$ cat src/rtl/switch_tx_port.sv
// switch_tx_port: credit-based flit transmitter toward one switch ingress port, with per-VC credits and packet VC locking
package chiplet_types_pkg;
  typedef logic [1:0] vc_t;
  typedef struct packed {
    vc_t vc;
    logic [3:0] src;
  } meta_t;
  typedef struct packed {
    meta_t metadata;
    logic [31:0] payload;
  } flit_t;
endpackage

module switch_tx_port
  import chiplet_types_pkg::*;
#(
  parameter int NUM_VCS = 2,
  parameter int BUFFER_SIZE = 8,
  parameter int STALL_W = 16,
  localparam int CW = $clog2(BUFFER_SIZE + 1)
) (
  input  logic                  clk,
  input  logic                  n_rst,
  input  logic                  tx_valid,
  input  flit_t                 tx_flit,
  input  logic                  tx_last,
  output logic                  tx_ready,
  output logic                  data_ready_out,
  output flit_t                 flit_out,
  input  logic [NUM_VCS-1:0]    credit_granted,
  output logic                  packet_sent,
  output logic [NUM_VCS*CW-1:0] credits,
  output logic [STALL_W-1:0]    stall_cycles,
  output logic                  credit_err
);
  typedef enum logic {IDLE, BODY} state_t;
  state_t state, state_next;
  vc_t lock_vc, vc;
  logic [CW-1:0] cnt [NUM_VCS];
  logic [NUM_VCS-1:0] ovf;
  logic accept, has_credit;
  flit_t out_flit;
  always_comb begin
    vc = state == BODY ? lock_vc : tx_flit.metadata.vc;
    has_credit = 1'b0;
    for (int i = 0; i < NUM_VCS; i++)
      if (vc == vc_t'(i) && cnt[i] != '0) has_credit = 1'b1;
    // reset cycle must not accept, so a mid-packet reset drops the flit
    tx_ready = has_credit && !n_rst;
    accept = tx_valid && tx_ready;
    out_flit = tx_flit;
    out_flit.metadata.vc = vc;
    state_next = !accept ? state : tx_last ? IDLE : BODY;
  end
  always_ff @(posedge clk)
    if (n_rst) state <= IDLE;
    else state <= state_next;
  always_ff @(posedge clk) begin
    if (n_rst) begin
      data_ready_out <= 1'b0;
      flit_out <= '0;
      packet_sent <= 1'b0;
      stall_cycles <= '0;
      credit_err <= 1'b0;
      lock_vc <= '0;
    end else begin
      data_ready_out <= accept;
      packet_sent <= accept && tx_last;
      if (accept) flit_out <= out_flit;
      if (accept && state == IDLE) lock_vc <= vc;
      if (tx_valid && !tx_ready && stall_cycles != '1) stall_cycles <= stall_cycles + 1'b1;
      if (|ovf) credit_err <= 1'b1;
    end
  end
  genvar v;
  for (v = 0; v < NUM_VCS; v++) begin : g_vc
    logic [CW:0] sum;
    assign sum = {1'b0, cnt[v]} - (CW+1)'(accept && vc == vc_t'(v)) + (CW+1)'(credit_granted[v]);
    assign ovf[v] = sum > (CW+1)'(BUFFER_SIZE);
    assign credits[v*CW +: CW] = cnt[v];
    always_ff @(posedge clk)
      if (n_rst) cnt[v] <= CW'(BUFFER_SIZE);
      else cnt[v] <= ovf[v] ? CW'(BUFFER_SIZE) : sum[CW-1:0];
  end
endmodule
$ cat config.mk
export PLATFORM = asap7
export DESIGN_NAME = switch_tx_port
export DESIGN_NICKNAME = d
export VERILOG_FILES = /design/src/rtl/switch_tx_port.sv
export SDC_FILE = /design/constraint.sdc
export NUM_CORES = 1
export LEC_CHECK = 0
export ABC_AREA = 1
export BUFFER_PORTS_ARGS = -buffer_cell BUFx4_ASAP7_75t_R
export CAP_MARGIN = 20
export CORE_MARGIN = 1
export CORE_UTILIZATION = 30
export CORNER = TC
export CTS_CLUSTER_SIZE = 10
export DETAILED_ROUTE_END_ITERATION = 6
export GPL_ROUTABILITY_DRIVEN = 1
export GPL_TIMING_DRIVEN = 0
export PLACE_DENSITY_LB_ADDON = 0.25
export SETUP_SLACK_MARGIN = 20.0
export SLEW_MARGIN = 15
export SYNTH_ARGS = -nofsm -noshare
export SYNTH_HDL_FRONTEND = slang
export SYNTH_SLANG_ARGS = --single-unit
$ cat constraint.sdc
# times in ps, capacitances in fF
create_clock -name clk -period 1090 [get_ports clk]
set_input_delay 109 -clock clk [delete_from_list [all_inputs] [get_ports clk]]
set_output_delay 109 -clock clk [all_outputs]
set_load 1 [all_outputs]
### Word-level counts from Yosys, hierarchy flattened

Memories as Yosys holds them, arrays and structs flattened.
Index checks and enable logic that the tools add are counted.

| cells by class | value |
|---|---|
| divide/modulo/power cells | 0 |
| add/sub/neg operators | 5 |
| eq/ne operators | 2 |
| $mul | 0 |
| bitwise operators | 3 |
| shift-type cells | 0 |
| reductions and logical operators | 16 |
| order comparisons | 2 |
| mux-type cells | 11 |

Operators by type and width:

| kind | count |
|---|---|
| 16-bit by 1-bit adder with 16-bit output (second input constant) | 1 |
| 4-bit two-way mux | 4 |
| 16-bit != test (second input constant) | 1 |
| 5-bit by 1-bit adder with 5-bit output | 2 |
| 5-bit by 4-bit > comparator with 1-bit output (second input constant) | 2 |
| 1-bit logical AND | 10 |
| 4-bit by 1-bit subtractor with 5-bit output | 2 |
| 4-bit nonzero test | 2 |
| 1-bit two-way mux | 6 |
| 2-bit by 1-bit equality test with 1-bit output (second input constant) | 1 |
| 1-bit logical NOT | 2 |
| 2-bit logical NOT | 1 |
| 2-bit two-way mux | 1 |
| 1-bit bitwise OR | 2 |
| 2-bit OR reduction | 1 |
| 1-bit inverter | 1 |

| word-level totals | value |
|---|---|
| bits of input ports | 44 |
| memories kept | 1 |
| output and inout bits | 66 |
| logic and storage cells | 49 |
| bits in latches | 0 |
| bits in read-only memories | 0 |
| bits in writable memories | 8 |
| register bits | 60 |

Memories:

| name | words | bits a word | read ports | clocked after memory_dff | write ports | RTL line | RTL |
|---|---|---|---|---|---|---|---|
| cnt | 2 | 4 | 2 | 0 | 2 | 39 | `logic [CW-1:0] cnt [NUM_VCS];` |

### Logic depth before layout (Yosys ltp)

Gate-level depths: netlist of the first run.

| logic depth | value |
|---|---|
| depth in word-level cells | 13 |
| depth in mapped cells | 17 |
| gate-level depth less buffers | 17 |

### Worst setup path before layout of the first run

OpenSTA, ideal clock, no wires.

| timing path | value |
|---|---|
| path type | input -> register |
| start point | input port tx_flit[36] (netlist name) |
| end point | memory cnt[1][0] (netlist name) |
| library setup time | 20.2 ps |
| setup slack | 628.8 ps |
| stages | 15 |
| data arrival time | 441.1 ps |
| path through | NAND2x2 > OAI21x1 > NAND3x1 > AOI21x1 > NAND3x2 > INVx1 > NAND2x1 > AO21x1 > FAx1 > XOR2x2 > NAND2x1 > NOR2x1 > AOI21x1 > NOR2x2 > AND3x2 |

RTL lines:

| what | RTL line | RTL |
|---|---|---|
| from (decl) | 25 | `input flit_t tx_flit,` |
| to (decl) | 39 |  |

==> results of run 1 <==
-- metal layers --
layer / GRT usage / wire length, um
M5: 0.0229 / 52
M2: 0.139 / 450
M7: 0 / 0
M3: 0.107 / 435
M4: 0.0320 / 105
M6: 0 / 0
-- worst paths after layout --
kind	from	endpoint
setup / recovery	state$_SDFFE_PP0P_	cnt[0][0]$_SDFF_PP0_
hold / removal	stall_cycles[15]$_SDFFE_PP0P_	stall_cycles[15]$_SDFFE_PP0P_
setup reg to reg	state$_SDFFE_PP0P_	cnt[0][0]$_SDFF_PP0_
hold reg to reg	stall_cycles[15]$_SDFFE_PP0P_	stall_cycles[15]$_SDFFE_PP0P_
-- report_power, final --
part           internal, W  switching [W]  leakage, nW
clock            0.0000382      0.0000285         3.12
combinational    0.0000424      0.0000484         45.2
sequential       0.0000863     0.00000586         15.1
-- layout by cell type, fill, tap and decap left out, types with 3 or more instances in the layout --
master | Yosys | final
BUFx4 | 0 | 118
INVx1 | 86 | 86
DFFHQNx1 | 68 | 68
AND3x1 | 49 | 49
AO21x1 | 39 | 39
NAND2x1 | 26 | 26
NOR2x1 | 19 | 19
BUFx2 | 15 | 15
OAI21x1 | 9 | 9
AOI21x1 | 9 | 9
NAND3x1 | 8 | 8
NOR3x1 | 8 | 8
AND2x2 | 7 | 7
OR3x1 | 7 | 7
XOR2x2 | 5 | 5
INVx2 | 4 | 4
XOR2x1 | 4 | 4
OR4x1 | 4 | 4
OA211x2 | 4 | 4
NOR2x2 | 3 | 3
AND4x1 | 3 | 3
AOI211x1 | 3 | 3
-- flip-flops by register name, indices dropped and copies added, names as in the netlist --
name            flops
cnt                 8
data_ready_out      1
packet_sent         1
flit_out           38
state               1
stall_cycles       16
credit_err          1
lock_vc             2
-- critical path, stage by stage, from the launching register on --
cell	delay (ps)
DFFHQNx1	62
BUFx12f	27
NAND2x2	13
OAI21x1	27
NAND3x1	28
AOI21x1	35
NAND3x1	47
XOR2x1	39
NAND2x1	18
FAx1	27
XNOR2x2	45
AND2x2	21
NAND2x1	19
INVx2	10
OAI21x1	26
NOR3x1	17
-- kinds of logic (layout without fill, tap and decap cells) --
logic type | count (synthesis) | after routing | share of synthesized area
compound gates | 66 | 66 | 0.139
xor+xnor | 11 | 11 | 0.0378
fa+ha+maj | 2 | 2 | 0.00846
buf+inv | 106 | 230 | 0.111
flops | 68 | 68 | 0.411
simple gates | 139 | 139 | 0.293
-- metrics by stage --
step,std cells,cell area [um2],hold WS [ps],utilization
2_1_floorplan,392,48.3,51.9,-
3_3_place_gp,593,62.1,53.3,0.395
3_5_place_dp,593,62.1,53.9,0.395
4_1_cts,608,64.3,53.9,0.410
5_1_grt,608,64.3,55.8,0.410
6_report,608,64.3,53.5,0.410
-- layout make-up --
| class | count | area [um2] |
|---|---|---|
| fill | 800 | 92.6 |
| timing repair buffer | 109 | 11.1 |
| inverter | 90 | 3.99 |
| sequential | 68 | 19.8 |
| clock inverter | 3 | 0.262 |
| multi-input combinational | 218 | 23.1 |
| buffer | 16 | 1.36 |
| tap | 92 | 2.68 |
| clock buffer | 12 | 2.00 |
==> out/qor.csv, run 1 <==
stage,metric,value,unit
routing,num_vias,3527,
pwr,cellPowerDensity,3880,nW/um2
worst_hold_path,hold_path_class,reg2reg,
logic_synthesis,synth_common_cells,"INVx1, DFFHQNx1, AND3x1, AO21x1, NAND2x1",
routing,wl_per_cell,1.72,um
clock_tree,post_cts_resized,0,
cells_and_area,diodes,0,
logic_synthesis,syn-instance-count,392,
clock_tree,clock_sinks,68,
pwr,p_leak,63.4,nW
logic_synthesis,yosysUniqueCellTypes,28,
worst_setup_path,required,1146,ps
sta,min_period_over_period,0.433,
clock_tree,cts_inserted_buffers,9,
cells_and_area,syn_to_final_growth,33.3,%
worst_setup_path,r2r_slack,619,ps
die,core_area,157,um2
clock_tree,clk_latency,63,ps
die,initial_utilization,0.308,
logic_synthesis,yosysTopAreaCellShare,0.411,
die,die_w,14.7,um
sta,tightestPinTransition,80.6,ps
die,row_count,46,
sta,final_max_slew_viol_count,0,
place,port_buffers,109,
sta,post-route-min-period,471,ps
sta,setup_tns,0,ps
worst_setup_path,crit_arrival,528,ps
global_routing,first_global_vias,3416,
clock_tree,post-cts-setup-buffers,0,
sta,hold_violations,0,
worst_setup_path,path_max_fanout,10,
routing,drt_wl_total,1040,um
logic_synthesis,synth.most_common_cell,INVx1,
logic_synthesis,yosys_warnings,1,
clock_tree,root_buffer,BUFx4,
logic_synthesis,async_flop_share,0,
die,die_h,14.7,um
place,pre_cts_ws,570,ps
logic_synthesis,synthTopCellsByArea,"DFFHQNx1, AND3x1, INVx1",
place,place_congestion,0.550,
worst_setup_path,cp-start-kind,flip-flop,
sta,fmax,2120,MHz
routing,final_antenna_net_count,0,
sta,max-slew-margin-rel,0.748,
global_routing,grt_pass1_wl,1640,um
logic_synthesis,syn_area_per_cell,0.123,um2
worst_setup_path,end_kind,flip-flop,
global_routing,grt_max_degree,13,
cells_and_area,drive_gt1_frac,0.333,
routing,drc,0,
routing,drt-initial-drc-count,60,
routing,viasPerCell,5.80,
sta,setup_ws,619,ps
global_routing,grt.total_usage,0.0612,
clock_tree,cts-htree-levels,3,
logic_synthesis,netlist_area,48.3,um2
flow_run,drv_cap,0,
logic_synthesis,ys_dominant_reg_cell,DFFHQNx1,
pwr,ir_drop,0.00106,V
clock_tree,hold_buffers,0,
logic_synthesis,syn_nets,438,
sta,final.setup_skew,3.69,ps
logic_synthesis,synth_seq_cells,68,
clock_tree,clkSlewWorstSetupHoldPaths,22,ps
cells_and_area,fin_nets,558,
routing,drt_pass1_iterations,3,
die,io_pins,110,
sta,setup_violations,0,
pwr,power.total,0.000250,W
worst_setup_path,path_class,reg2reg,
clock_tree,clockBufferDepth,2,
sta,rsz0062_at_grt,false,
logic_synthesis,ys_seq_area_frac,0.411,
place,dp_hpwl,827,um
clock_tree,cts_tree,done,
worst_hold_path,holdPathStages,1,
run_status,outcome,completed,
global_routing,grt_overflow,0,
logic_synthesis,synth.largest_area_cell,DFFHQNx1,
die,die-area,216,um2
worst_setup_path,reg2reg_depth,15,
No activity file was read; power rests on OpenSTA's default activity.
==> run 2, diff against run 1 <==
==> constraint.sdc (replaced) <==
# times in ps, capacitances in fF
create_clock -name clk -period 437 [get_ports clk]
set_input_delay 43.7 -clock clk [delete_from_list [all_inputs] [get_ports clk]]
set_output_delay 43.7 -clock clk [all_outputs]
set_load 1 [all_outputs]
==> out/qor.csv, run 2 (synthesis gave the netlist of run 1 again) <==
stage,metric,value,unit,change
worst_hold_path,hold_path_class,in2reg,,
place,port_buffers,109,,unchanged
worst_setup_path,reg2reg_depth,15,,unchanged
cells_and_area,reg_top3,"flit_out x38, stall_cycles x16, cnt x8",,
sta,min_period_over_period,0.975,,+0.542
routing,drt-initial-drc-count,48,,-20%
die,die_h,14.7,um,unchanged
global_routing,grt_overflow,0,,unchanged
worst_hold_path,hold_end,flit_out[10]$_SDFFE_PP0P_,,
cells_and_area,largest_reg_flops,38,,unchanged
pwr,power.total,0.000614,W,+150%
global_routing,grt_max_degree,11,,-2
clock_tree,cts_tree,done,,
pwr,pwr-share-comb,0.431,,+0.067
worst_setup_path,path_max_fanout,8,,-2
pwr,clkPwrFrac,0.198,,-0.069
sta,post-route-min-period,426,ps,-45.5 ps
flow_run,drv_cap,0,,unchanged
pwr,cellPowerDensity,9280,nW/um2,+140%
worst_setup_path,rr_endpoint,cnt[1][0]$_SDFF_PP0_,,
place,dp_hpwl,842,um,+1.9%
worst_setup_path,cp-start-kind,flip-flop,,
worst_setup_path,r2r_slack,11,ps,-608 ps
cells_and_area,final_common_cell,BUFx4,,
routing,wl_per_cell,1.75,um,+2.2%
cells_and_area,stdcell_count,631,,+3.8%
worst_setup_path,end_kind,flip-flop,,
routing,final_antenna_net_count,0,,unchanged
sta,tightestPinTransition,66.6,ps,-14.0 ps
global_routing,first_global_vias,3598,,+5.3%
worst_setup_path,reg2reg_from,state$_SDFFE_PP0P_,,
run_status,outcome,completed,,
sta,final.setup_skew,3.99,ps,+0.305 ps
clock_tree,clock_sinks,68,,unchanged
clock_tree,root_buffer,BUFx4,,
die,io_pins,110,,unchanged
die,die_w,14.7,um,unchanged
clock_tree,cts_inserted_buffers,9,,unchanged
cells_and_area,fin_nets,582,,+4.3%
clock_tree,clk_latency,63,ps,about the same
routing,viasPerCell,5.84,,+0.75%
pwr,p_leak,66.6,nW,+5.1%
global_routing,grt_pass1_wl,1730,um,+5.1%
pwr,ir_drop,0.00192,V,+81%
sta,rsz0062_at_grt,true,,
cells_and_area,syn_to_final_growth,37.1,%,
pwr,pwr-share-seq,0.370,,about the same
worst_setup_path,crit_arrival,476,ps,-52 ps
routing,drc,0,,unchanged
routing,drt_pass1_iterations,4,,+1
die,initial_utilization,0.308,,unchanged
routing,drt_wl_total,1110,um,+6.0%
routing,num_vias,3688,,+4.6%
sta,hold_ws,7.50,ps,-46.0 ps
cells_and_area,drive_gt1_frac,0.375,,+0.0414
pwr,p_switching,0.000209,W,+150%
place,dp_cells,593,,unchanged
die,core_area,157,um2,unchanged
cells_and_area,top_register,flit_out,,
place,place_congestion,0.539,,-2.1%
sta,setup_violations,0,,unchanged
cells_and_area,diodes,0,,unchanged
sta,hold_violations,0,,unchanged
cells_and_area,fin_util,0.421,,+0.0116
clock_tree,clockBufferDepth,2,,unchanged
pwr,switching_share,0.341,,+0.00947
worst_hold_path,holdPathStages,2,,+1
die,row_count,46,,unchanged
sta,max-slew-margin-rel,0.792,,+0.0437
clock_tree,clkSlewWorstSetupHoldPaths,21,ps,about the same
worst_setup_path,crit_start,state$_SDFFE_PP0P_,,
cells_and_area,most-common-layout-cells,"BUFx4, INVx1, DFFHQNx1, AND3x1, AO21x1",,
die,die-area,216,um2,unchanged
global_routing,grt.total_usage,0.0641,,+0.00293
pwr,internal_power,0.000405,W,+140%
worst_hold_path,holdCritStartpoint,tx_flit[10],,
sta,fmax,2350,MHz,+11%
worst_setup_path,path_class,reg2reg,,
sta,final_max_slew_viol_count,0,,unchanged
clock_tree,cts-htree-levels,3,,unchanged
worst_setup_path,required,487,ps,-659 ps
==> run 2: how the worst max path moves through the flow <==
stage	slack, ps	cells past startpoint	end
floorplan	3	16	cnt[1][0]$_SDFF_PP0_
global placement	-22	17	cnt[1][2]$_SDFF_PP0_
detailed placement	-24	15	cnt[0][2]$_SDFF_PP0_
CTS	17	15	cnt[1][0]$_SDFF_PP0_
global route	-6	15	cnt[1][0]$_SDFF_PP0_
finish	11	15	cnt[1][0]$_SDFF_PP0_
==> run 2: worst max-delay path, stage by stage (launching register included) <==
cell and delay, ps:
DFFHQNx1 56, BUFx12 30, AND2x4 21, NOR2x2 12, NAND3x1 17, AOI21x1 31, NAND2x1 32, OAI21x1 15
AO21x1 29, FAx1 50, INVx1 19, NAND2x1 13, NOR2x1 15, AOI21x1 20, NOR2x2 19, AND3x2 29
==> run 2: per-stage QoR <==
stage | setup WS, ps | instance area (um2) | setup TNS (ps)
final | 11.0 | 66.1 | 0
after global routing | -5.71 | 66.1 | -13.6
after CTS | 17.5 | 65.6 | 0
after detailed placement | -24.0 | 62.2 | -184
after global placement | -22.4 | 62.2 | -139
after floorplan | 2.59 | 48.4 | 0
==> run 2: layout make-up <==
type | instances | area (um2)
timing repair buffer | 133 | 13.3
multi-input combinational | 218 | 23.5
buffer | 16 | 1.33
fill | 810 | 90.8
sequential | 68 | 19.8
clock inverter | 1 | 0.0729
inverter | 90 | 4.02
tap | 92 | 2.68
clock buffer | 13 | 1.43
==> run 2: what timing repair did <==
item / 4_1_cts / 5_1_grt
pin swaps: 19 / 7
resized for setup: 6 / 3
hold endpoints to repair: 0 / 0
hold buffers: 0 / 0
setup endpoints to repair: 9 / 9
setup buffers: 19 / 5
==> run 2: routing by layer <==
metal | global-route usage | wire (um)
M2 | 0.142 | 453
M3 | 0.117 | 480
M4 | 0.0236 | 108
M5 | 0.0328 | 62
M6 | 0 | 0
M7 | 0 | 0
==> run 2: power by group through the flow <==
stage	clock network (W)	logic (W)	registers, W
floorplan	0	0.000179	0.000237
global placement	0	0.000234	0.000238
detailed placement	0	0.000236	0.000238
CTS	0.000125	0.000259	0.000228
global route	0.000130	0.000278	0.000228
finish	0.000122	0.000265	0.000227
==> run 3, diff against run 2 <==
--- a/config.mk
+++ b/config.mk
@@ -8,6 +8,8 @@
 export ABC_AREA = 1
 export BUFFER_PORTS_ARGS = -buffer_cell BUFx4_ASAP7_75t_R
 export CAP_MARGIN = 20
+export CELL_PAD_IN_SITES_DETAIL_PLACEMENT = 0
+export CELL_PAD_IN_SITES_GLOBAL_PLACEMENT = 1
 export CORE_MARGIN = 1
 export CORE_UTILIZATION = 30
 export CORNER = TC
@@ -17,7 +19,7 @@
 export GPL_TIMING_DRIVEN = 0
 export PLACE_DENSITY_LB_ADDON = 0.25
 export SETUP_SLACK_MARGIN = 20.0
-export SLEW_MARGIN = 15
+export SLEW_MARGIN = 20
 export SYNTH_ARGS = -nofsm -noshare
 export SYNTH_HDL_FRONTEND = slang
 export SYNTH_SLANG_ARGS = --single-unit
==> out/qor.csv, run 3 (synthesis gave the netlist of run 1 again) <==
stage,metric,value,unit,change
cells_and_area,register_area,19.8,um2,unchanged
clock_tree,clockBufferDepth,2,,unchanged
routing,final_antenna_net_count,0,,unchanged
worst_setup_path,cp-start-kind,flip-flop,,
die,die-area,216,um2,unchanged
die,die_h,14.7,um,unchanged
clock_tree,clkSlewWorstSetupHoldPaths,23,ps,about the same
global_routing,grt_max_degree,12,,+1
die,die_w,14.7,um,unchanged
worst_setup_path,slowest_stage,DFFHQNx1,,
sta,min_period_over_period,0.960,,-0.0151
cells_and_area,diodes,0,,unchanged
worst_setup_path,end_kind,flip-flop,,
clock_tree,cts_inserted_buffers,9,,unchanged
sta,tightestPinTransition,77.5,ps,+10.9 ps
worst_setup_path,crit_arrival,475,ps,about the same
worst_hold_path,hold_path_class,in2reg,,
cells_and_area,multiInputGateArea,23.5,um2,+0.25%
routing,drt-initial-drc-count,61,,+27%
sta,setup_tns,0,ps,unchanged
sta,max-slew-margin-rel,0.758,,-0.0341
cells_and_area,most-common-layout-cells,"BUFx4, INVx1, DFFHQNx1, AND3x1, AO21x1",,
worst_setup_path,path_class,reg2reg,,
clock_tree,clk_latency,63,ps,about the same
die,core_area,157,um2,unchanged
global_routing,first_global_vias,3563,,-0.97%
pwr,p_leak,66.7,nW,about the same
sta,final.setup_skew,4.29,ps,+0.298 ps
clock_tree,root_buffer,BUFx4,,
place,place_congestion,0.551,,+2.2%
worst_setup_path,required,493,ps,+6 ps
worst_setup_path,path_max_fanout,8,,unchanged
routing,drt_pass1_iterations,2,,-2
sta,rsz0062_at_grt,true,,
routing,wl_per_cell,1.71,um,-2.2%
sta,final_max_slew_viol_count,0,,unchanged
place,pre_cts_ws,-25.9,ps,-1.91 ps
routing,viasPerCell,5.83,,-0.24%
cells_and_area,nFillCells,850,,+4.9%
global_routing,grt.total_usage,0.0629,,-0.00123
place,dp_cells,593,,unchanged
die,row_count,46,,unchanged
cells_and_area,drive_gt1_frac,0.376,,+0.00116
cells_and_area,top_register,flit_out,,
clock_tree,cts_tree,done,,
clock_tree,cts-htree-levels,3,,unchanged
global_routing,grt_pass1_wl,1700,um,-1.8%
place,port_buffers,109,,unchanged
die,io_pins,110,,unchanged
routing,drc,0,,unchanged
sta,setup_ws,17.6,ps,+6.59 ps
place,dp_hpwl,831,um,-1.3%
pwr,power.total,0.000616,W,+0.42%
flow_run,drv_cap,0,,unchanged
cells_and_area,fin_nets,581,,-0.17%
routing,num_vias,3685,,-0.081%
cells_and_area,reg_top3,"flit_out x38, stall_cycles x16, cnt x8",,
sta,hold_violations,0,,unchanged
pwr,cellPowerDensity,9300,nW/um2,+0.26%
worst_setup_path,cpPeakStageDelay,56,ps,about the same
sta,post-route-min-period,419,ps,-6.59 ps
cells_and_area,final_common_cell,BUFx4,,
global_routing,grt_overflow,0,,unchanged
cells_and_area,syn_to_final_growth,37.3,%,
die,initial_utilization,0.308,,unchanged
sta,setup_violations,0,,unchanged
worst_setup_path,crit_chain,BUFx12 > AND2x4 > NOR2x2 > NAND3x1 > AOI21x1 > NAND3x1 > XOR2x1 > NAND2x1 > FAx1 > XNOR2x2 > AND2x4 > NAND2x2 > INVx2 > OAI21x1 > NOR3x1,,
sta,fmax,2380,MHz,+1.6%
run_status,outcome,completed,,
clock_tree,clock_sinks,68,,unchanged
cells_and_area,stdcell_count,632,,+0.16%
routing,drt_wl_total,1080,um,-2.1%
pwr,ir_drop,0.00228,V,+18%
cells_and_area,largest_reg_flops,38,,unchanged
cells_and_area,fin_util,0.422,,+0.000650
-- run 3: cell count changes in the layout (fill, tap and decap cells not counted), sizes merged --
cell / previous run / this run
INV: 91 / 93
BUF: 162 / 161
-- run 3: what timing repair did --
item,in CTS,in global routing
setup buffers,17,6
hold buffers,0,0
setup endpoints to repair,9,9
pin swaps,23,6
resized for setup,6,3
-- run 3: worst paths after layout --
kind                                                     from                       endpoint  slack, ps  cells after the start
worst min-delay path                              tx_flit[21]      flit_out[21]$_SDFFE_PP0P_          7                      2
worst max register to register             state$_SDFFE_PP0P_           cnt[0][1]$_SDFF_PP0_         18                     15
worst max-delay path                       state$_SDFFE_PP0P_           cnt[0][1]$_SDFF_PP0_         18                     15
worst min register to register  stall_cycles[15]$_SDFFE_PP0P_  stall_cycles[15]$_SDFFE_PP0P_         53                      1
-- run 3: final cells by class --
class | count | area share
well taps | 92 | 0.0405
plain buffers | 16 | 0.0200
clock inverters | 3 | 0.00330
inverters | 90 | 0.0605
clock buffers | 13 | 0.0216
flip-flops and latches | 68 | 0.300
multi-input cells | 218 | 0.355
repair buffers | 132 | 0.199
-- run 3: metal layers --
| layer | wire length [um] | GRT usage | vias up |
|---|---|---|---|
| M3 | 458 | 0.111 | 195 |
| M7 | 0 | 0 | - |
| M5 | 69 | 0.0337 | 0 |
| M2 | 457 | 0.144 | 1919 |
| M6 | 0 | 0 | 0 |
| M4 | 98 | 0.0218 | 63 |
| M1 | - | - | 1508 |
-- run 3: report_power, final --
| group | switching [W] | internal [W] | total [W] |
|---|---|---|---|
| sequential | 0.0000123 | 0.000216 | 0.000228 |
| combinational | 0.000132 | 0.000129 | 0.000261 |
| clock | 0.0000673 | 0.0000597 | 0.000127 |
| total | 0.000212 | 0.000404 | 0.000616 |
-- run 3: worst max-delay path, delay by kind of cell, from the launching register on --
kind	cells	cell delay (ps)
compound gates	2	56
xor+xnor	2	76
fa+ha+maj	1	26
buf+inv	2	39
flops	1	56
simple gates	8	155
-- run 3: metrics by stage --
stage          hold slack, ps  instance area [um2]
2_1_floorplan            49.8                 48.4
3_3_place_gp             53.6                 62.2
3_5_place_dp             54.1                 62.2
4_1_cts                  4.25                 65.6
5_1_grt                 0.413                 66.3
6_report                 6.77                 66.3
